The PDK used here is IHP SG13G2 with a modified .lib file: the timing, capacitance and power values were changed, while the .lef, .gds and wire RC files are unchanged. All results below are for the modified .lib, and differ from what the original PDK gives.

### config.mk
export PLATFORM = ihp-sg13g2
export DESIGN_NAME = prop_sequencer_flat
export DESIGN_NICKNAME = d
export VERILOG_FILES = /design/src/rtl/prop_sequencer_if.sv /design/src/rtl/prop_sequencer.sv /design/src/flat_wrapper.sv
export SDC_FILE = /design/constraint.sdc
export NUM_CORES = 1
export LEC_CHECK = 0
export BUFFER_PORTS_ARGS = -buffer_cell sg13g2_buf_2
export CAP_MARGIN = 20
export CORE_UTILIZATION = 50
export CTS_CLUSTER_SIZE = 7
export DETAILED_ROUTE_END_ITERATION = 16
export LIB_FILES = /design/modified/sg13g2_stdcell_typ_1p20V_25C.lib
export PLACE_DENSITY_LB_ADDON = 0.1
export SYNTH_ARGS = -nofsm -noshare
export SYNTH_HDL_FRONTEND = slang
export SYNTH_SLANG_ARGS = --single-unit
### constraint.sdc
create_clock -name clk_in -period 1.6 [get_ports clk_in]
set_input_delay 0.24 -clock clk_in [delete_from_list [all_inputs] [get_ports clk_in]]
set_output_delay 0.24 -clock clk_in [all_outputs]
set_load 0.02 [all_outputs]
### src/rtl/prop_sequencer_if.sv
// Handshake and layer-enable bundle between the propagation sequencer and the
// unit-layer array; state_dbg_out exposes the FSM state (IDLE=0 .. DONE=5).
interface prop_sequencer_if #(
   parameter int NUM_LAYERS = 4
);
   // Valid/ready: a sample transfers on a rising edge where sample_valid_in and
   // sample_ready_out are both high and stop_in is low (stop_in wins and leaves
   // WAIT instead). Ready is registered and is high exactly while in WAIT;
   // valid may rise or fall in any cycle without a transfer penalty.
   logic                  start_in;
   logic                  stop_in;
   logic                  sample_valid_in;
   logic                  sample_ready_out;
   logic [NUM_LAYERS-1:0] fd_prop_out;
   logic [NUM_LAYERS-1:0] bk_prop_out;
   logic                  loss_strobe_out;
   logic [3:0]            layer_idx_out;
   logic [7:0]            sample_count_out;
   logic                  batch_done_out;
   logic                  busy_out;
   logic [2:0]            state_dbg_out;

   modport master (
      output start_in, stop_in, sample_valid_in,
      input  sample_ready_out, fd_prop_out, bk_prop_out, loss_strobe_out,
             layer_idx_out, sample_count_out, batch_done_out, busy_out,
             state_dbg_out
   );

   modport slave (
      input  start_in, stop_in, sample_valid_in,
      output sample_ready_out, fd_prop_out, bk_prop_out, loss_strobe_out,
             layer_idx_out, sample_count_out, batch_done_out, busy_out,
             state_dbg_out
   );
endinterface

### src/rtl/prop_sequencer.sv
// Sequences one training sample through the layer array: forward sweep, loss
// latch, backward sweep, then batch bookkeeping. All outputs are registered.
module prop_sequencer #(
   parameter int NUM_LAYERS = 4,
   parameter int BATCH_SIZE = 8
) (
   input logic             clk_in,
   input logic             rst_in,
   prop_sequencer_if.slave bus
);
   typedef enum logic [2:0] {
      S_IDLE = 3'd0,
      S_WAIT = 3'd1,
      S_FWD  = 3'd2,
      S_LOSS = 3'd3,
      S_BWD  = 3'd4,
      S_DONE = 3'd5
   } state_e;

   localparam logic [3:0]            LAST_IDX  = 4'(NUM_LAYERS - 1);
   localparam logic [7:0]            BATCH_LIM = 8'(BATCH_SIZE);
   localparam logic [NUM_LAYERS-1:0] ONE_HOT0  = NUM_LAYERS'(1);

   state_e                state_q, state_d;
   logic [3:0]            idx_q, idx_d;
   logic [7:0]            count_q, count_d;
   logic [7:0]            count_inc;
   logic                  ready_q, ready_d;
   logic                  busy_q, busy_d;
   logic                  loss_q, loss_d;
   logic                  batch_q, batch_d;
   logic [3:0]            lidx_q, lidx_d;
   logic [NUM_LAYERS-1:0] fd_q, fd_d;
   logic [NUM_LAYERS-1:0] bk_q, bk_d;

   always_comb begin
      state_d   = state_q;
      idx_d     = idx_q;
      count_d   = count_q;
      batch_d   = 1'b0;
      count_inc = count_q + 8'd1;
      case (state_q)
         S_IDLE: if (bus.start_in) state_d = S_WAIT;
         S_WAIT: begin
            if (bus.stop_in) begin
               state_d = S_IDLE;
            end else if (bus.sample_valid_in) begin
               state_d = S_FWD;
               idx_d   = 4'd0;
            end
         end
         S_FWD: begin
            if (idx_q == LAST_IDX) state_d = S_LOSS;
            else                   idx_d   = idx_q + 4'd1;
         end
         S_LOSS: begin
            state_d = S_BWD;
            idx_d   = LAST_IDX;
         end
         S_BWD: begin
            // The count moves on entry to DONE so the DONE cycle shows the new total.
            if (idx_q == 4'd0) begin
               state_d = S_DONE;
               if (count_inc == BATCH_LIM) begin
                  count_d = 8'd0;
                  batch_d = 1'b1;
               end else begin
                  count_d = count_inc;
               end
            end else begin
               idx_d = idx_q - 4'd1;
            end
         end
         S_DONE: begin
            state_d = bus.stop_in ? S_IDLE : S_WAIT;
            idx_d   = 4'd0;
         end
         default: state_d = S_IDLE;
      endcase
   end

   // Output decode from the next state so each output lands in a flop.
   always_comb begin
      ready_d = (state_d == S_WAIT);
      busy_d  = (state_d != S_IDLE);
      loss_d  = (state_d == S_LOSS);
      fd_d    = '0;
      bk_d    = '0;
      lidx_d  = 4'd0;
      if (state_d == S_FWD) begin
         fd_d   = ONE_HOT0 << idx_d;
         lidx_d = idx_d;
      end else if (state_d == S_BWD) begin
         bk_d   = ONE_HOT0 << idx_d;
         lidx_d = idx_d;
      end else if (state_d == S_LOSS) begin
         lidx_d = LAST_IDX;
      end
   end

   always_ff @(posedge clk_in) begin
      if (rst_in) begin
         state_q <= S_IDLE;
         idx_q   <= 4'd0;
         count_q <= 8'd0;
         ready_q <= 1'b0;
         busy_q  <= 1'b0;
         loss_q  <= 1'b0;
         batch_q <= 1'b0;
         lidx_q  <= 4'd0;
         fd_q    <= '0;
         bk_q    <= '0;
      end else begin
         state_q <= state_d;
         idx_q   <= idx_d;
         count_q <= count_d;
         ready_q <= ready_d;
         busy_q  <= busy_d;
         loss_q  <= loss_d;
         batch_q <= batch_d;
         lidx_q  <= lidx_d;
         fd_q    <= fd_d;
         bk_q    <= bk_d;
      end
   end

   assign bus.sample_ready_out = ready_q;
   assign bus.busy_out         = busy_q;
   assign bus.loss_strobe_out  = loss_q;
   assign bus.batch_done_out   = batch_q;
   assign bus.layer_idx_out    = lidx_q;
   assign bus.sample_count_out = count_q;
   assign bus.fd_prop_out      = fd_q;
   assign bus.bk_prop_out      = bk_q;
   assign bus.state_dbg_out    = state_q;
endmodule

### src/flat_wrapper.sv
// flat-port wrapper written by rule: the top's interface ports become plain ports
module prop_sequencer_flat 
#(
   parameter int NUM_LAYERS = 4,
   parameter int BATCH_SIZE = 8
)
  (clk_in, rst_in, bus_start_in, bus_stop_in, bus_sample_valid_in, bus_sample_ready_out, bus_fd_prop_out, bus_bk_prop_out, bus_loss_strobe_out, bus_layer_idx_out, bus_sample_count_out, bus_batch_done_out, bus_busy_out, bus_state_dbg_out);
  prop_sequencer_if #(.NUM_LAYERS(NUM_LAYERS)) bus_i ();
  input logic clk_in;
  input logic rst_in;
  input wire logic [$bits(bus_i.start_in)-1:0] bus_start_in;
  input wire logic [$bits(bus_i.stop_in)-1:0] bus_stop_in;
  input wire logic [$bits(bus_i.sample_valid_in)-1:0] bus_sample_valid_in;
  output wire logic [$bits(bus_i.sample_ready_out)-1:0] bus_sample_ready_out;
  output wire logic [$bits(bus_i.fd_prop_out)-1:0] bus_fd_prop_out;
  output wire logic [$bits(bus_i.bk_prop_out)-1:0] bus_bk_prop_out;
  output wire logic [$bits(bus_i.loss_strobe_out)-1:0] bus_loss_strobe_out;
  output wire logic [$bits(bus_i.layer_idx_out)-1:0] bus_layer_idx_out;
  output wire logic [$bits(bus_i.sample_count_out)-1:0] bus_sample_count_out;
  output wire logic [$bits(bus_i.batch_done_out)-1:0] bus_batch_done_out;
  output wire logic [$bits(bus_i.busy_out)-1:0] bus_busy_out;
  output wire logic [$bits(bus_i.state_dbg_out)-1:0] bus_state_dbg_out;
  assign bus_i.start_in = bus_start_in;
  assign bus_i.stop_in = bus_stop_in;
  assign bus_i.sample_valid_in = bus_sample_valid_in;
  assign bus_sample_ready_out = bus_i.sample_ready_out;
  assign bus_fd_prop_out = bus_i.fd_prop_out;
  assign bus_bk_prop_out = bus_i.bk_prop_out;
  assign bus_loss_strobe_out = bus_i.loss_strobe_out;
  assign bus_layer_idx_out = bus_i.layer_idx_out;
  assign bus_sample_count_out = bus_i.sample_count_out;
  assign bus_batch_done_out = bus_i.batch_done_out;
  assign bus_busy_out = bus_i.busy_out;
  assign bus_state_dbg_out = bus_i.state_dbg_out;
  prop_sequencer #(.NUM_LAYERS(NUM_LAYERS), .BATCH_SIZE(BATCH_SIZE)) u_core (.clk_in(clk_in), .rst_in(rst_in), .bus(bus_i));
endmodule
### ihp-sg13g2_excerpts/config.mk
# From ihp-sg13g2/config.mk (excerpt)
# A value set with ?= is a default, which the design's own settings replace.
export DONT_USE_CELLS += \
sg13g2_lgcp_1 \
sg13g2_sighold \
sg13g2_slgcp_1 \
sg13g2_dfrbp_2
export IO_PLACER_V ?= Metal2
export IO_PLACER_H ?= Metal3
export MIN_ROUTING_LAYER    ?= Metal2
export MAX_ROUTING_LAYER    ?= Metal5
### ihp-sg13g2_excerpts/tech.lef
# From ihp-sg13g2/lef/sg13g2_tech.lef (excerpt)
LAYER Metal2
  TYPE ROUTING ;
  DIRECTION VERTICAL ;
  PITCH 0.48 ;
  WIDTH 0.20 ;
END Metal2
LAYER Metal3
  TYPE ROUTING ;
  DIRECTION HORIZONTAL ;
  PITCH 0.42 ;
  WIDTH 0.20 ;
END Metal3
LAYER Metal4
  TYPE ROUTING ;
  DIRECTION VERTICAL ;
  PITCH 0.48 ;
  WIDTH 0.20 ;
END Metal4
LAYER Metal5
  TYPE ROUTING ;
  DIRECTION HORIZONTAL ;
  PITCH 0.42 ;
  WIDTH 0.20 ;
END Metal5
# From ihp-sg13g2/lef/sg13g2_stdcell.lef (excerpt)
SITE CoreSite
  CLASS CORE ;
  SIZE 0.48 BY 3.78 ;
END CoreSite
### ihp-sg13g2_excerpts/setRC.tcl
# From ihp-sg13g2/setRC.tcl (excerpt)
# Resistance in kohm and capacitance in pF, per um of wire. Final timing uses extracted values instead.
set_layer_rc -layer Metal2 -resistance 2.53519E-03 -capacitance 1.69121E-04
set_layer_rc -layer Metal3 -resistance 1.54329E-03 -capacitance 1.82832E-04
set_layer_rc -layer Metal4 -resistance 6.31424E-04 -capacitance 1.66454E-04
set_layer_rc -layer Metal5 -resistance 6.84051E-04 -capacitance 8.57431E-05
set_wire_rc -signal -resistance 2.07259E-03 -capacitance 1.73072E-04
set_wire_rc -clock -resistance 2.48603E-03 -capacitance 1.44812E-04
### ihp-sg13g2_excerpts/modified/cells.lib
/* modified .lib (not the original values) */
/* An excerpt, not the whole library; the values are the modified ones that the flow read. It holds,
   for a selection of cell families, the type with the most total area after synthesis of run 1.
   Some cells of the worst setup path after synthesis of run 1 are included. Delay tables are given
   for some arcs of that path, cut to the rows and columns near its slews and loads. The other
   tables are samples, cut to their first index points. Other cells, attributes and tables are
   omitted. */
/* /design/modified/sg13g2_stdcell_typ_1p20V_25C.lib (modified) */
library (sg13g2_stdcell_typ_1p20V_25C) {
  delay_model : table_lookup;
  capacitive_load_unit (1,pf);
  leakage_power_unit : "1pW";
  time_unit : "1ns";
  voltage_unit : "1V";
  input_threshold_pct_fall : 50;
  input_threshold_pct_rise : 50;
  nom_voltage : 1.2;
  output_threshold_pct_fall : 50;
  output_threshold_pct_rise : 50;
  slew_lower_threshold_pct_fall : 20;
  slew_lower_threshold_pct_rise : 20;
  slew_upper_threshold_pct_fall : 80;
  slew_upper_threshold_pct_rise : 80;
  power_lut_template (POWER_7x7ds1) {
    variable_1 : input_transition_time;
    variable_2 : total_output_net_capacitance;
  }
  lu_table_template (TIMING_DELAY_7x7ds1) {
    variable_1 : input_net_transition;
    variable_2 : total_output_net_capacitance;
  }
  power_lut_template (passive_POWER_7x1ds1) {
    variable_1 : input_transition_time;
  }
  cell (sg13g2_a21oi_1) {
    area : 9.072;
    cell_leakage_power : 184.308;
    pin (Y) {
      direction : "output";
      function : "!((A1*A2)+B1)";
      timing () {
        related_pin : "A1";
        timing_sense : negative_unate;
        timing_type : combinational;
        cell_rise (TIMING_DELAY_7x7ds1) {
          index_1 ("0.0186, 0.0966, 0.174");
          index_2 ("0.001, 0.0234, 0.039");
          values ( \
            "0.0464411, 0.176916, 0.266049", \
            "0.0719213, 0.20905, 0.298603", \
            "0.0858692, 0.236067, 0.326759" \
          );
        }
      }
    }
    pin (A1) {
      direction : "input";
      capacitance : 0.00343587;
    }
    pin (A2) {
      direction : "input";
      capacitance : 0.00347642;
    }
    pin (B1) {
      direction : "input";
      capacitance : 0.00328125;
    }
  }
  cell (sg13g2_and3_1) {
    area : 12.7008;
    cell_leakage_power : 155.462;
    pin (X) {
      direction : "output";
      function : "(A*B*C)";
      timing () {
        related_pin : "A";
        timing_sense : positive_unate;
        timing_type : combinational;
        cell_rise (TIMING_DELAY_7x7ds1) {
          index_1 ("0.0186, 0.0966");
          index_2 ("0.001, 0.0234, 0.039");
          values ( \
            "0.0890014, 0.163853, 0.207376", \
            "0.120483, 0.19584, 0.239648" \
          );
        }
      }
    }
    pin (A) {
      direction : "input";
      capacitance : 0.00306822;
    }
    pin (B) {
      direction : "input";
      capacitance : 0.00304244;
    }
    pin (C) {
      direction : "input";
      capacitance : 0.0030522;
    }
  }
  cell (sg13g2_buf_4) {
    area : 14.5152;
    cell_leakage_power : 306.992;
    pin (X) {
      direction : "output";
      function : "A";
      timing () {
        related_pin : "A";
        timing_sense : positive_unate;
        timing_type : combinational;
        cell_rise (TIMING_DELAY_7x7ds1) {
          index_1 ("0.0186, 0.0966");
          index_2 ("0.001, 0.0936");
          values ( \
            "0.0878697, 0.181625", \
            "0.139577, 0.234799" \
          );
        }
      }
    }
    pin (A) {
      direction : "input";
      capacitance : 0.00418343;
    }
  }
  cell (sg13g2_dfrbpq_1) {
    area : 48.9888;
    cell_leakage_power : 490.095;
    pin (Q) {
      direction : "output";
      function : "IQ";
      timing () {
        related_pin : "CLK";
        timing_sense : non_unate;
        timing_type : rising_edge;
        cell_rise (TIMING_DELAY_7x7ds1) {
          index_1 ("0.0186, 0.0966");
          index_2 ("0.0234, 0.039, 0.0648");
          values ( \
            "0.221556, 0.264872, 0.336742", \
            "0.259702, 0.303134, 0.374646" \
          );
        }
      }
    }
    pin (CLK) {
      direction : "input";
      capacitance : 0.00326822;
      internal_power () {
        rise_power (passive_POWER_7x1ds1) {
          index_1 ("0.0186, 0.0966");
          values ( \
            "0.0106049, 0.0102341" \
          );
        }
      }
    }
    pin (D) {
      direction : "input";
      capacitance : 0.00167515;
    }
    pin (RESET_B) {
      direction : "input";
      capacitance : 0.00600226;
    }
    ff (IQ,IQN) {
      clear : "RESET_B'";
      clocked_on : "CLK";
      next_state : "D";
    }
  }
  cell (sg13g2_inv_1) {
    area : 5.4432;
    cell_leakage_power : 85.0543;
    pin (Y) {
      direction : "output";
      function : "!(A)";
      timing () {
        related_pin : "A";
        timing_sense : negative_unate;
        timing_type : combinational;
        cell_rise (TIMING_DELAY_7x7ds1) {
          index_1 ("0.0186, 0.0966, 0.174");
          index_2 ("0.001, 0.0234");
          values ( \
            "0.0310527, 0.128194", \
            "0.0601484, 0.192342", \
            "0.0746835, 0.243155" \
          );
        }
      }
    }
    pin (A) {
      direction : "input";
      capacitance : 0.00243733;
    }
  }
  cell (sg13g2_mux2_1) {
    area : 18.144;
    cell_leakage_power : 234.022;
    pin (X) {
      direction : "output";
      function : "(!S*A0)+(S*A1)";
      timing () {
        related_pin : "A0";
        timing_sense : positive_unate;
        timing_type : combinational;
        cell_rise (TIMING_DELAY_7x7ds1) {
          index_1 ("0.0186, 0.0966, 0.174");
          index_2 ("0.001, 0.0234");
          values ( \
            "0.0956479, 0.181146", \
            "0.138643, 0.224544", \
            "0.167901, 0.254883" \
          );
        }
      }
    }
    pin (A0) {
      direction : "input";
      capacitance : 0.00255811;
    }
    pin (A1) {
      direction : "input";
      capacitance : 0.00265384;
    }
    pin (S) {
      direction : "input";
      capacitance : 0.00464629;
    }
  }
  cell (sg13g2_nand2_1) {
    area : 7.2576;
    cell_leakage_power : 129.181;
    pin (Y) {
      direction : "output";
      function : "!(A*B)";
      internal_power () {
        related_pin : "B";
        rise_power (POWER_7x7ds1) {
          index_1 ("0.0186, 0.0966, 0.174");
          index_2 ("0.001, 0.0234");
          values ( \
            "0.00180306, 0.00193944", \
            "0.00166205, 0.00181361", \
            "0.00176959, 0.00175661" \
          );
        }
      }
    }
    pin (A) {
      direction : "input";
      capacitance : 0.0026262;
    }
    pin (B) {
      direction : "input";
      capacitance : 0.00271009;
    }
  }
  cell (sg13g2_nand3_1) {
    area : 9.072;
    pin (Y) {
      direction : "output";
      function : "!(A*B*C)";
      timing () {
        related_pin : "C";
        timing_sense : negative_unate;
        timing_type : combinational;
        cell_fall (TIMING_DELAY_7x7ds1) {
          index_1 ("0.0966, 0.174");
          index_2 ("0.001, 0.0234");
          values ( \
            "0.130142, 0.351308", \
            "0.156826, 0.392787" \
          );
        }
      }
    }
    pin (A) {
      direction : "input";
      capacitance : 0.00262059;
    }
    pin (B) {
      direction : "input";
      capacitance : 0.00273864;
    }
    pin (C) {
      direction : "input";
      capacitance : 0.00271104;
    }
  }
  cell (sg13g2_nor2_1) {
    area : 7.2576;
    cell_leakage_power : 116.922;
    pin (Y) {
      direction : "output";
      function : "!(A+B)";
      internal_power () {
        related_pin : "B";
        rise_power (POWER_7x7ds1) {
          index_1 ("0.0186, 0.0966, 0.174");
          index_2 ("0.001, 0.0234");
          values ( \
            "0.00156733, 0.00186049", \
            "0.0015088, 0.00168276", \
            "0.00161692, 0.00166724" \
          );
        }
      }
    }
    pin (A) {
      direction : "input";
      capacitance : 0.00276702;
    }
    pin (B) {
      direction : "input";
      capacitance : 0.00265634;
    }
  }
  cell (sg13g2_nor3_2) {
    area : 16.3296;
    pin (Y) {
      direction : "output";
      function : "!(A+B+C)";
      timing () {
        related_pin : "A";
        timing_sense : negative_unate;
        timing_type : combinational;
        cell_rise (TIMING_DELAY_7x7ds1) {
          index_1 ("0.174, 0.3294");
          index_2 ("0.001, 0.0468");
          values ( \
            "0.122948, 0.362441", \
            "0.143957, 0.406339" \
          );
        }
      }
    }
    pin (A) {
      direction : "input";
      capacitance : 0.00524132;
    }
    pin (B) {
      direction : "input";
      capacitance : 0.00523414;
    }
    pin (C) {
      direction : "input";
      capacitance : 0.00507038;
    }
  }
  cell (sg13g2_o21ai_1) {
    area : 9.072;
    cell_leakage_power : 195.026;
    pin (Y) {
      direction : "output";
      function : "!((A1+A2)*B1)";
      timing () {
        related_pin : "A2";
        timing_sense : negative_unate;
        timing_type : combinational;
        cell_rise (TIMING_DELAY_7x7ds1) {
          index_1 ("0.0966, 0.174, 0.3294");
          index_2 ("0.001, 0.0234");
          values ( \
            "0.11954, 0.342709", \
            "0.147617, 0.390041", \
            "0.188123, 0.478029" \
          );
        }
      }
    }
    pin (A1) {
      direction : "input";
      capacitance : 0.00330412;
    }
    pin (A2) {
      direction : "input";
      capacitance : 0.00327379;
    }
    pin (B1) {
      direction : "input";
      capacitance : 0.00314544;
    }
  }
  cell (sg13g2_or3_1) {
    area : 12.7008;
    cell_leakage_power : 190.2;
    pin (X) {
      direction : "output";
      function : "(A+B+C)";
      timing () {
        related_pin : "A";
        timing_sense : positive_unate;
        timing_type : combinational;
        cell_rise (TIMING_DELAY_7x7ds1) {
          index_1 ("0.0186, 0.0966");
          index_2 ("0.001, 0.0234, 0.039");
          values ( \
            "0.0671387, 0.137485, 0.182943", \
            "0.10966, 0.180416, 0.225833" \
          );
        }
      }
    }
    pin (A) {
      direction : "input";
      capacitance : 0.00267206;
    }
    pin (B) {
      direction : "input";
      capacitance : 0.00260346;
    }
    pin (C) {
      direction : "input";
      capacitance : 0.00247517;
    }
  }
  cell (sg13g2_tiehi) {
    area : 7.2576;
    cell_leakage_power : 58.6468;
    pin (L_HI) {
      direction : "output";
      function : "1";
    }
  }
  cell (sg13g2_xor2_1) {
    area : 14.5152;
    cell_leakage_power : 280.922;
    pin (X) {
      direction : "output";
      function : "(A^B)";
      timing () {
        related_pin : "A";
        timing_sense : non_unate;
        timing_type : combinational;
        cell_rise (TIMING_DELAY_7x7ds1) {
          index_1 ("0.0186, 0.0966, 0.174");
          index_2 ("0.001, 0.0234, 0.039");
          values ( \
            "0.0616625, 0.2002, 0.295085", \
            "0.0917066, 0.234955, 0.330148", \
            "0.110093, 0.264212, 0.360201" \
          );
        }
      }
    }
    pin (A) {
      direction : "input";
      capacitance : 0.00689432;
    }
    pin (B) {
      direction : "input";
      capacitance : 0.00616273;
    }
  }
}
# results with the modified .lib
# Cells and area after synthesis of run 1, for the excerpt's cell types
# synth_cell_usage
cell	count	area_um2
dfrbpq_1	31	1518.7
nor2_1	31	225.0
nand2_1	13	94.3
a21oi_1	10	90.7
xor2_1	5	72.6
o21ai_1	7	63.5
buf_4	3	43.5
and3_1	3	38.1
inv_1	7	38.1
nand3_1	4	36.3
or3_1	2	25.4
mux2_1	1	18.1
nor3_2	1	16.3
tiehi	1	7.3
other types (19)	52	580.5
total	171	2868.4

# Cell delays on the worst setup path before layout of run 1
# OpenSTA, ideal clock, no wires.
# synth_path_start
path_type	reg2reg
launch_clk_at_ns	0.0000
# synth_arcs
cell	arc	edge_in_out	input_slew_ns	fanout	output_load_pF	cell_delay_ns
dfrbpq_1	CLK -> Q	rise -> rise	0.0000	4	0.0279	0.2250
nand3b_1	C -> Y	rise -> fall	0.1212	4	0.0123	0.2564
o21ai_1	A2 -> Y	fall -> rise	0.2059	1	0.0028	0.1764
nand3_1	C -> Y	rise -> fall	0.1279	3	0.0103	0.2351
nor3_2	A -> Y	fall -> rise	0.1828	2	0.0056	0.1485
nand2_1	B -> Y	rise -> fall	0.0927	2	0.0052	0.1225
nor2_1	B -> Y	fall -> rise	0.0976	1	0.0017	0.0703
# synth_path_end
arrival_ns	1.2342
required_ns	1.4729
slack_ns	0.2388

# results with the modified .lib
==> results of run 1 <==
[flip-flops by register name (all words and copies together) (netlist names)]
register / cells
u_core.bus.batch_done_out: 1
u_core.bus.bk_prop_out: 4
u_core.bus.busy_out: 1
u_core.bus.fd_prop_out: 4
u_core.bus.layer_idx_out: 4
u_core.bus.loss_strobe_out: 1
u_core.bus.sample_count_out: 8
u_core.bus.sample_ready_out: 1
u_core.bus.state_dbg_out: 3
u_core.idx_q: 4
[layout make-up]
class | instances | area, um^2
Clock buffer | 10 | 140
Fill cell | 277 | 1790
Inverter | 8 | 47.2
Multi-Input combinational cell | 123 | 1240
Sequential cell | 31 | 1520
Tie cell | 31 | 225
Timing Repair Buffer | 52 | 454
[per-stage QoR]
step | hold slack [ns] | cell area (um^2) | instances | power [uW] | worst slack, ns
finish | 0.147 | 3630 | 255 | 1420 | 0.119
global route | 0.136 | 3630 | 255 | 1470 | -0.0123
CTS | 0.138 | 3530 | 248 | 1430 | 0.0403
detailed placement | 0.328 | 3390 | 238 | 1100 | 0.0690
global placement | 0.312 | 3390 | 238 | 1100 | 0.0755
floorplan | 0.358 | 3090 | 201 | 1080 | 0.239
[path summary, 6_finish.rpt]
kind                                  start                        endpoint  slack (ns)  cells past startpoint
max             u_core.bus.state_dbg_out[1]       u_core.bus.bk_prop_out[0]        0.12                      9
min                                  rst_in  u_core.bus.sample_count_out[1]        0.15                      2
max reg2reg     u_core.bus.state_dbg_out[1]       u_core.bus.bk_prop_out[0]        0.12                      9
min reg2reg  u_core.bus.sample_count_out[3]       u_core.bus.batch_done_out        0.36                      1
[per-layer routing]
metal   vias to the layer above  part of all wire [%]
Metal3                       41                    41
Metal4                        0                   4.3
Metal5                        -                     0
Metal1                      743                     -
Metal2                      588                    55
[power by group through the flow]
stage / Clock, uW / Combinational, uW / Sequential (uW)
3_5_place_dp: 0 / 65.0 / 1040
3_3_place_gp: 0 / 63.7 / 1040
6_report: 326 / 72.1 / 1020
2_1_floorplan: 0 / 43.2 / 1040
5_1_grt: 373 / 81.8 / 1020
4_1_cts: 342 / 65.3 / 1020
[what timing repair did]
| action | CTS | global route |
|---|---|---|
| gates resized for setup | 0 | 11 |
| setup buffers | 0 | 7 |
| setup endpoints to repair | 0 | 11 |
[cell usage in the layout (no fill, tap or decap), types with 3 or more instances in the layout]
cell      synthesis  layout
a22oi_1           4       4
xnor2_1           3       3
nor2_1           31      30
a21oi_1          10      10
nor4_1            4       3
buf_4             3       9
nand2b_1          8       8
a221oi_1          4       4
tiehi             1      31
o21ai_1           7       7
xor2_1            5       5
inv_1             7       6
buf_2             1      34
and2_1            3       3
nand3_1           4       4
nor3_1            4       4
buf_1             4      18
dfrbpq_1         31      30
nor4_2            2       3
a21o_1            3       3
nand2_1          13      11
and3_1            3       3
[cells by family (layout without fill, tap and decap cells)]
family                    Yosys count  in the layout  share of synthesized area (%)
xor gates and xnor gates            8              8                           4.05
and+or+nand+nor                    86             86                           27.5
DFF                                31             31                           52.9
buffers and inverters              16             70                           4.43
AOI/OAI and AO/OA                  28             28                           10.2
other                               1             31                          0.253
muxes                               1              1                          0.633
[cells in the mapped netlist (4+ instances only)]
cell type  instances
dfrbpq_1          31
nor2_1            31
nand2_1           13
a21oi_1           10
nand2b_1           8
inv_1              7
o21ai_1            7
xor2_1             5
a221oi_1           4
a22oi_1            4
buf_1              4
nand3_1            4
nor3_1             4
nor4_1             4
[worst reg2reg max path, delay by kind of cell, from the launching register on]
kind                   cells  stage delay, ns
AOI/OAI and AO/OA          1            0.11
buffers and inverters      3            0.37
DFF                        1            0.27
and+or+nand+nor            5            0.60
==> summary.md, run 1 <==
| Metric | Value |
|---|---|
| # setup viols final | 0 |
| Final core utilization | 67.0% |
| Slew Limit Fails | 0 |
| Sequence of cells on the critical path | buf_8 > nand2b_1 > buf_1 > buf_1 > nor4_1 > a221oi_1 > and2_1 > nand2_1 > nor2_1 |
| Wire length on Metal4 | 223 um |
| Die height | 111 um |
| IO Pins | 32 |
| Most used routing layer | Metal2 |
| Slew HR | 89.4% |
| Pin count of the biggest net entering global routing | 9 |
| CP top delay family | simple AND/OR/NAND/NOR gates |
| Detailed Route WL | 5130 um |
| RSZ-0062 raised after global routing | true |
| Critical path arrival | 1.64 ns |
| Wire length per cell | 20.1 um |
| Detailed Place HPWL | 3980 um |
| Slowest stage delay, CP | 0.27 ns |
| Worst setup EP type | register |
| TNS Setup | 0 ns |
| Pre-Repair DR Iteration Count | 4 |
| Crit path top cell by count | buf_1 |
| Routed length on Metal3 | 2080 um |
| Critical path class | reg2reg |
| CTS sink cnt | 31 |
| DRC | 0 |
| Min-Delay Path Class | in2reg |
| Status | complete, no violations |
| Max Clock Skew | 0.0109 ns |
| Metal3 Track Usage GR | 9.01% |
| Floorplan row count | 19 |
| Vias per cell | 5.38 |
| Hold Vio Cnt, Final | 0 |
| Grt Metal2 use | 15.9% |
| Crit path max-delay cell type | dfrbpq_1 |
| Worst IR drop on VDD | 1.87 mV |
| Share of cells above drive strength 1 | 22.0% |
| Die W | 111 um |
| Core area | 0.00541 mm^2 |
| CTS tree | built |
| Combinational share of power | 5.1% |
| Required time of the critical path | 1.76 ns |
| Initial antenna violation count | 0 |
| Seq cells post-synth | 31 |
| Grt Metal4 use | 0% |
| Via count | 1372 |
| GRT Residual Overflow | 0 |
| Leakage power | 0.134 uW |
| # hold bufs at CTS | 0 |
| Clk buf depth | 2 |
| CP max FO | 7 |
| Post-synthesis average cell area | 16.8 um^2 |
| Mapped Area | 0.00287 mm^2 |
| Area leader, netlist | dfrbpq_1 |
| GR Util All Layers | 6.00% |
| Synth warn | 1 |
| Placer Congestion | 0.472 |
| Synth Instances | 171 |
| Well Taps | 0 |
| PortBufs | 31 |
| Clock share of power | 23.0% |
| Final #Nets | 261 |
| Sequential area share after synthesis | 52.9% |
| Max-Cap Viols | 0 |
| Min Clock Period, post-route | 1.48 ns |
| Area Overhead vs Synth | 26.4% |
| Main area contributors after synthesis | dfrbpq_1 53%, nor2_1 7.8%, nand2_1 3.3% |
| # H-tree levels | 3 |
| Die Area | 0.0123 mm^2 |
| Worst-Skew Late Latency | 0.29 ns |
| Flop pwr share | 71.9% |
| Starting DRT DRC Count | 134 |
| Switching Share | 17.5% |
| Initial Util | 53.0% |
| Highest clock rate | 675 MHz |
| Pwr/cell area | 391 mW/mm^2 |
| ANT nets after route | 0 |
| Cell Int Power | 1170 uW |
| CP startpoint kind | register |
| Final Cycle Share | 92.6% |
| Vias in the first global route | 1324 |
| Psw | 248 uW |
| Max-fanout violation count | 0 |
| Number of buffers and inverters on the critical path | 3 |
| Yosys cell types | 33 |
| Wl on Metal2 | 2820 um |
| Root buffer cell | buf_4 |
| CTS clk-pin slew, worst paths | 0.06 ns |
| First-pass GRT wire length | 7940 um |
| Share of the synthesized area in the top cell type | 52.9% |
| Measured slew at the worst slew-check pin | 0.267 ns |
| Antenna cells | 0 |
| CTS Buf Count | 9 |
| Synth Flop Type | dfrbpq_1 |
No activity file was read; power rests on OpenSTA's default activity.
==> run 2: changes to the inputs <==
--- a/config.mk
+++ b/config.mk
@@ -7,6 +7,7 @@
 export LEC_CHECK = 0
 export BUFFER_PORTS_ARGS = -buffer_cell sg13g2_buf_2
 export CAP_MARGIN = 20
+export CORE_MARGIN = 20
 export CORE_UTILIZATION = 50
 export CTS_CLUSTER_SIZE = 7
 export DETAILED_ROUTE_END_ITERATION = 16
==> constraint.sdc (replaced) <==
create_clock -name clk_in -period 1.9 [get_ports clk_in]
set_input_delay 0.285 -clock clk_in [delete_from_list [all_inputs] [get_ports clk_in]]
set_output_delay 0.285 -clock clk_in [all_outputs]
set_load 0.02 [all_outputs]
# results with the modified .lib
==> summary.md, run 2 (synthesized netlist as in run 1, its figures left out) <==
| Metric | Value |
|---|---|
| Final WS setup | 0.277 ns (was 0.119 ns) |
| IO Pins | 32 (unchanged) |
| Clk buf depth | 2 (unchanged) |
| Measured slew at the worst slew-check pin | 0.331 ns (was 0.267 ns) |
| DRC | 0 (unchanged) |
| Root buffer cell | buf_4 (unchanged) |
| CTS clk-pin slew, worst paths | 0.05 ns (was 0.06 ns) |
| GRT Residual Overflow | 0 (unchanged) |
| Power, Total | 1190 uW (was 1420 uW) |
| Worst setup EP type | register (unchanged) |
| Area Overhead vs Synth | 21.4% (was 26.4%) |
| Required time of the critical path | 2.06 ns (was 1.76 ns) |
| Status | complete, no violations (unchanged) |
| Crit path max-delay cell type | nand3_1 (was dfrbpq_1) |
| Psw | 211 uW (was 248 uW) |
| Initial antenna violation count | 0 (unchanged) |
| Starting DRT DRC Count | 130 (was 134) |
| Initial Util | 53.0% (unchanged) |
| Share of cells above drive strength 1 | 19.0% (was 22.0%) |
| Slew Limit Fails | 0 (unchanged) |
| Vias per cell | 5.44 (was 5.38) |
| CTS Buf Count | 9 (unchanged) |
| Flop pwr share | 72.0% (was 71.9%) |
| Hold WS | 0.169 ns (was 0.147 ns) |
| Highest clock rate | 616 MHz (was 675 MHz) |
| CTS tree | built (unchanged) |
| ANT nets after route | 0 (unchanged) |
| Post-CTS setup repair buffer count | 0 (unchanged) |
| Via count | 1317 (was 1372) |
| Max-fanout violation count | 0 (unchanged) |
| Leakage power | 0.142 uW (was 0.134 uW) |
| Detailed Place HPWL | 4060 um (was 3980 um) |
| Combinational share of power | 4.6% (was 5.1%) |
| Switching Share | 17.7% (was 17.5%) |
| Vias in the first global route | 1343 (was 1324) |
| Min Clock Period, post-route | 1.62 ns (was 1.48 ns) |
| Critical path class | reg2reg (unchanged) |
| CP startpoint kind | register (unchanged) |
| GR Util All Layers | 5.62% (was 6.00%) |
| Detailed Route WL | 5090 um (was 5130 um) |
| Pre-Repair DR Iteration Count | 4 (unchanged) |
| Floorplan row count | 19 (unchanged) |
| Sequence of cells on the critical path | buf_1 > nand2b_1 > o21ai_1 > nand3_1 > nor3_2 > nand2_1 > nor2_1 (was buf_8 > nand2b_1 > buf_1 > buf_1 > nor4_1 > a221oi_1 > and2_1 > nand2_1 > nor2_1) |
| Pre-CTS WS | 0.236 ns (was 0.0690 ns) |
| Max FFs per register | 8 (unchanged) |
| # setup viols final | 0 (unchanged) |
| CP max FO | 7 (unchanged) |
| Final Cycle Share | 85.4% (was 92.6%) |
| Core area | 0.00541 mm^2 (unchanged) |
| Die height | 116 um (was 111 um) |
| Pwr/cell area | 342 mW/mm^2 (was 391 mW/mm^2) |
| Max-Cap Viols | 0 (unchanged) |
| First-pass GRT wire length | 8370 um (was 7940 um) |
| Die Area | 0.0134 mm^2 (was 0.0123 mm^2) |
| TNS Setup | 0 ns (unchanged) |
| Well Taps | 0 (unchanged) |
| Commonest non-fill, non-tap cells in the layout | 32 x buf_2, 31 x nor2_1, 31 x dfrbpq_1, 31 x tiehi, 13 x nand2_1 (was 34 x buf_2, 31 x tiehi, 30 x nor2_1, 30 x dfrbpq_1, 18 x buf_1) |
| Critical path arrival | 1.78 ns (was 1.64 ns) |
| RSZ-0062 raised after global routing | false (was true) |
| Slew HR | 86.8% (was 89.4%) |
| # H-tree levels | 3 (unchanged) |
| Die W | 116 um (was 111 um) |
| Post-CTS sizing | 0 (unchanged) |
| Max Clock Skew | 0.0116 ns (was 0.0109 ns) |
| Antenna cells | 0 (unchanged) |
| Clock share of power | 23.3% (was 23.0%) |
| Wire length per cell | 21.0 um (was 20.1 um) |
| Final #Nets | 248 (was 261) |
| Commonest non-fill, non-tap cell in the layout | buf_2 (unchanged) |
| Pin count of the biggest net entering global routing | 9 (unchanged) |
| Hold Vio Cnt, Final | 0 (unchanged) |
| Slowest stage delay, CP | 0.28 ns (was 0.27 ns) |
| Worst IR drop on VDD | 2.26 mV (was 1.87 mV) |
| CTS sink cnt | 31 (unchanged) |
| Min-Delay Path Class | in2reg (unchanged) |
| Worst-Skew Late Latency | 0.29 ns (about the same) |
| PortBufs | 31 (unchanged) |
| Cell Int Power | 982 uW (was 1170 uW) |
| # hold bufs at CTS | 0 (unchanged) |
| Placer Congestion | 0.530 (was 0.472) |
## run 2: cell count changes in the layout (fill, tap and decap cells not counted), sizes merged
cell / change
buf: -13
## run 2: area by class of cell
type                       count  area (um^2)
tie                           31          225
sequential                    31         1520
clock buffer                  10          140
inverter                       8         45.4
multi-input combinational    123         1220
timing repair buffer          39          339
fill                         282         1930
## run 2: layer usage
metal   global-route usage (%)  part of all wire (%)  routed length (um)  vias to the layer above
Metal5                       0                     0                   0                        -
Metal4                       0                   2.9                 150                        0
Metal3                    8.24                    42                2120                       29
Metal2                    15.2                    55                2810                      570
Metal1                       -                     -                   -                      718
## run 2: worst paths after layout
check                                                     from                              to  slack, ns  depth (start not counted)
worst max-delay path               u_core.bus.state_dbg_out[1]       u_core.bus.fd_prop_out[2]       0.28                          7
worst min-delay path                                    rst_in  u_core.bus.sample_count_out[0]       0.17                          2
worst max register to register     u_core.bus.state_dbg_out[1]       u_core.bus.fd_prop_out[2]       0.28                          7
worst min register to register  u_core.bus.sample_count_out[3]       u_core.bus.batch_done_out       0.32                          1
## run 2: power groups by stage
stage / Clock (uW) / Sequential [uW] / Combinational (uW)
CTS: 287 / 859 / 54.0
detailed placement: 0 / 871 / 53.7
global placement: 0 / 871 / 53.1
finish: 278 / 859 / 55.4
global route: 313 / 859 / 63.6
floorplan: 0 / 874 / 36.4
## run 2: worst max-delay path, delay by kind of cell (launching register included)
family,cells,cell delay [ns]
flip-flops,1,0.25
AND/OR/NAND/NOR,5,0.92
buffers and inverters,1,0.22
AO/OA/AOI/OAI,1,0.10
## run 2: per-stage QoR
| stage | std cells | instance area, um^2 | utilization, % |
|---|---|---|---|
| after global placement | 232 | 3340 | 61.8 |
| after CTS | 242 | 3480 | 64.4 |
| after floorplan | 201 | 3090 | - |
| final | 242 | 3480 | 64.4 |
| after detailed placement | 232 | 3340 | 61.8 |
| after global routing | 242 | 3480 | 64.4 |
==> run 3: changes to the inputs <==
--- a/config.mk
+++ b/config.mk
@@ -5,12 +5,13 @@
 export SDC_FILE = /design/constraint.sdc
 export NUM_CORES = 1
 export LEC_CHECK = 0
-export BUFFER_PORTS_ARGS = -buffer_cell sg13g2_buf_2
 export CAP_MARGIN = 20
 export CORE_MARGIN = 20
 export CORE_UTILIZATION = 50
 export CTS_CLUSTER_SIZE = 7
 export DETAILED_ROUTE_END_ITERATION = 16
+export DONT_BUFFER_PORTS = 1
+export GPL_ROUTABILITY_DRIVEN = 0
 export LIB_FILES = /design/modified/sg13g2_stdcell_typ_1p20V_25C.lib
 export PLACE_DENSITY_LB_ADDON = 0.1
 export SYNTH_ARGS = -nofsm -noshare
==> constraint.sdc (replaced) <==
create_clock -name clk_in -period 2 [get_ports clk_in]
set_input_delay 0.3 -clock clk_in [delete_from_list [all_inputs] [get_ports clk_in]]
set_output_delay 0.3 -clock clk_in [all_outputs]
set_load 0.02 [all_outputs]
# results with the modified .lib
==> summary.md, run 3 (synthesized netlist as in run 1, its figures left out) <==
| Metric | Value |
|---|---|
| Die Area | 0.0134 mm^2 (unchanged) |
| Required time of the critical path | 2.15 ns (was 2.06 ns) |
| RSZ-0062 raised after global routing | false (unchanged) |
| Worst setup EP type | register (unchanged) |
| Commonest non-fill, non-tap cells in the layout | 31 x nor2_1, 31 x dfrbpq_1, 31 x tiehi, 13 x nand2_1, 10 x a21oi_1 (was 32 x buf_2, 31 x nor2_1, 31 x dfrbpq_1, 31 x tiehi, 13 x nand2_1) |
| Starting DRT DRC Count | 118 (was 130) |
| Min Clock Period, post-route | 1.73 ns (was 1.62 ns) |
| Max-fanout violation count | 0 (unchanged) |
| Initial Util | 53.0% (unchanged) |
| Sequence of cells on the critical path | buf_1 > nand2b_1 > o21ai_1 > nand3_1 > nor3_2 > nand2_1 > nor2_1 (unchanged) |
| Vias in the first global route | 1234 (was 1343) |
| Crit path max-delay cell type | nand3_1 (unchanged) |
| Detailed Route WL | 4920 um (was 5090 um) |
| Floorplan row count | 19 (unchanged) |
| Slew HR | 86.0% (was 86.8%) |
| Core area | 0.00541 mm^2 (unchanged) |
| Area Overhead vs Synth | 11.1% (was 21.4%) |
| Pwr/cell area | 353 mW/mm^2 (was 342 mW/mm^2) |
| ANT nets after route | 0 (unchanged) |
| Root buffer cell | buf_4 (unchanged) |
| Min-Delay Path Class | in2reg (unchanged) |
| Pre-Repair DR Iteration Count | 5 (was 4) |
| Worst-Skew Late Latency | 0.29 ns (about the same) |
| Highest clock rate | 579 MHz (was 616 MHz) |
| Die height | 116 um (unchanged) |
| Register area | 0.00152 mm^2 (unchanged) |
| Grt Metal4 use | 0% (unchanged) |
| Antenna cells | 0 (unchanged) |
| PortBufs | 0 (was 31) |
| Post-CTS sizing | 0 (unchanged) |
| Fill cells | 285 (was 282) |
| CTS tree | built (unchanged) |
| Die W | 116 um (unchanged) |
| Critical path arrival | 1.88 ns (was 1.78 ns) |
| Max-Cap Viols | 0 (unchanged) |
| Hold Vio Cnt, Final | 0 (unchanged) |
| Grt Metal2 use | 14.2% (was 15.2%) |
| GR Util All Layers | 5.31% (was 5.62%) |
| # H-tree levels | 3 (unchanged) |
| Measured slew at the worst slew-check pin | 0.351 ns (was 0.331 ns) |
| Post-CTS setup repair buffer count | 0 (unchanged) |
| Slew Limit Fails | 0 (unchanged) |
| Most used routing layer | Metal2 (unchanged) |
| Max FFs per register | 8 (unchanged) |
| CP startpoint kind | register (unchanged) |
| Share of cells above drive strength 1 | 7.18% (was 19.0%) |
| Vias per cell | 5.90 (was 5.44) |
| Leakage power | 0.159 uW (was 0.142 uW) |
| Detailed Place HPWL | 3820 um (was 4060 um) |
| Final Cycle Share | 86.3% (was 85.4%) |
| # hold bufs at CTS | 0 (unchanged) |
| DRC | 0 (unchanged) |
| Max Clock Skew | 0.0124 ns (was 0.0116 ns) |
| CTS sink cnt | 31 (unchanged) |
| Critical path class | reg2reg (unchanged) |
| Wire length per cell | 23.5 um (was 21.0 um) |
| Via count | 1234 (was 1317) |
| Metal3 Track Usage GR | 7.87% (was 8.24%) |
| Worst IR drop on VDD | 1.59 mV (was 2.26 mV) |
| Initial antenna violation count | 0 (unchanged) |
| CTS clk-pin slew, worst paths | 0.06 ns (was 0.05 ns) |
| Well Taps | 0 (unchanged) |
| CTS Buf Count | 9 (unchanged) |
| TNS Setup | 0 ns (unchanged) |
| Status | complete, no violations (unchanged) |
| Multi-input gate area in the final layout | 0.00122 mm^2 (unchanged) |
| Hold WS | 0.0622 ns (was 0.169 ns) |
| Slowest stage delay, CP | 0.31 ns (was 0.28 ns) |
| # setup viols final | 0 (unchanged) |
| First-pass GRT wire length | 7840 um (was 8370 um) |
| IO Pins | 32 (unchanged) |
| GRT Residual Overflow | 0 (unchanged) |
| CP max FO | 7 (unchanged) |
| Clk buf depth | 2 (unchanged) |
| Final #Nets | 215 (was 248) |
| Pin count of the biggest net entering global routing | 20 (was 9) |
run 3: cell count changes in the layout (fill, tap and decap cells not counted):
cell,before,now
buf_2,32,1
buf_1,8,6
run 3: per-layer routing:
| metal | share of wire [%] | wire, um |
|---|---|---|
| Metal2 | 53 | 2610 |
| Metal3 | 43 | 2130 |
| Metal4 | 3.6 | 176 |
| Metal5 | 0 | 0 |
run 3: worst paths after layout:
kind         slack (ns)                         to                           start  cells after the start
max                0.27  u_core.bus.fd_prop_out[0]     u_core.bus.state_dbg_out[1]                      7
min                0.06            u_core.idx_q[1]                          rst_in                      1
max reg2reg        0.27  u_core.bus.fd_prop_out[0]     u_core.bus.state_dbg_out[1]                      7
min reg2reg        0.41  u_core.bus.batch_done_out  u_core.bus.sample_count_out[3]                      1
run 3: metrics by stage:
| step | utilization, % | setup WS, ns | instance area (um^2) | power [uW] | std cells |
|---|---|---|---|---|---|
| floorplan | - | 0.604 | 3090 | 865 | 201 |
| global placement | 56.3 | 0.370 | 3050 | 869 | 199 |
| detailed placement | 56.3 | 0.327 | 3050 | 870 | 199 |
| CTS | 58.9 | 0.282 | 3190 | 1130 | 209 |
| global route | 58.9 | 0.0784 | 3190 | 1160 | 209 |
| finish | 58.9 | 0.274 | 3190 | 1120 | 209 |
run 3: layout make-up:
cell class	instances	share of cell area [%]
inverter	8	1.42
multi-input combinational	123	38.1
sequential	31	47.6
timing repair buffer	6	1.37
tie	31	7.06
clock buffer	10	4.38
run 3: critical path: cells and delay by family, from the launching register on:
kind / cells / cell delay [ns]
AO/OA/AOI/OAI: 1 / 0.10
flip-flops: 1 / 0.30
buffers and inverters: 1 / 0.23
AND/OR/NAND/NOR: 5 / 0.94
run 3: where the power goes:
group	switching (uW)	total (uW)	internal (uW)
sequential	10.1	822	812
combinational	28.0	37.6	9.51
clock	158	265	107
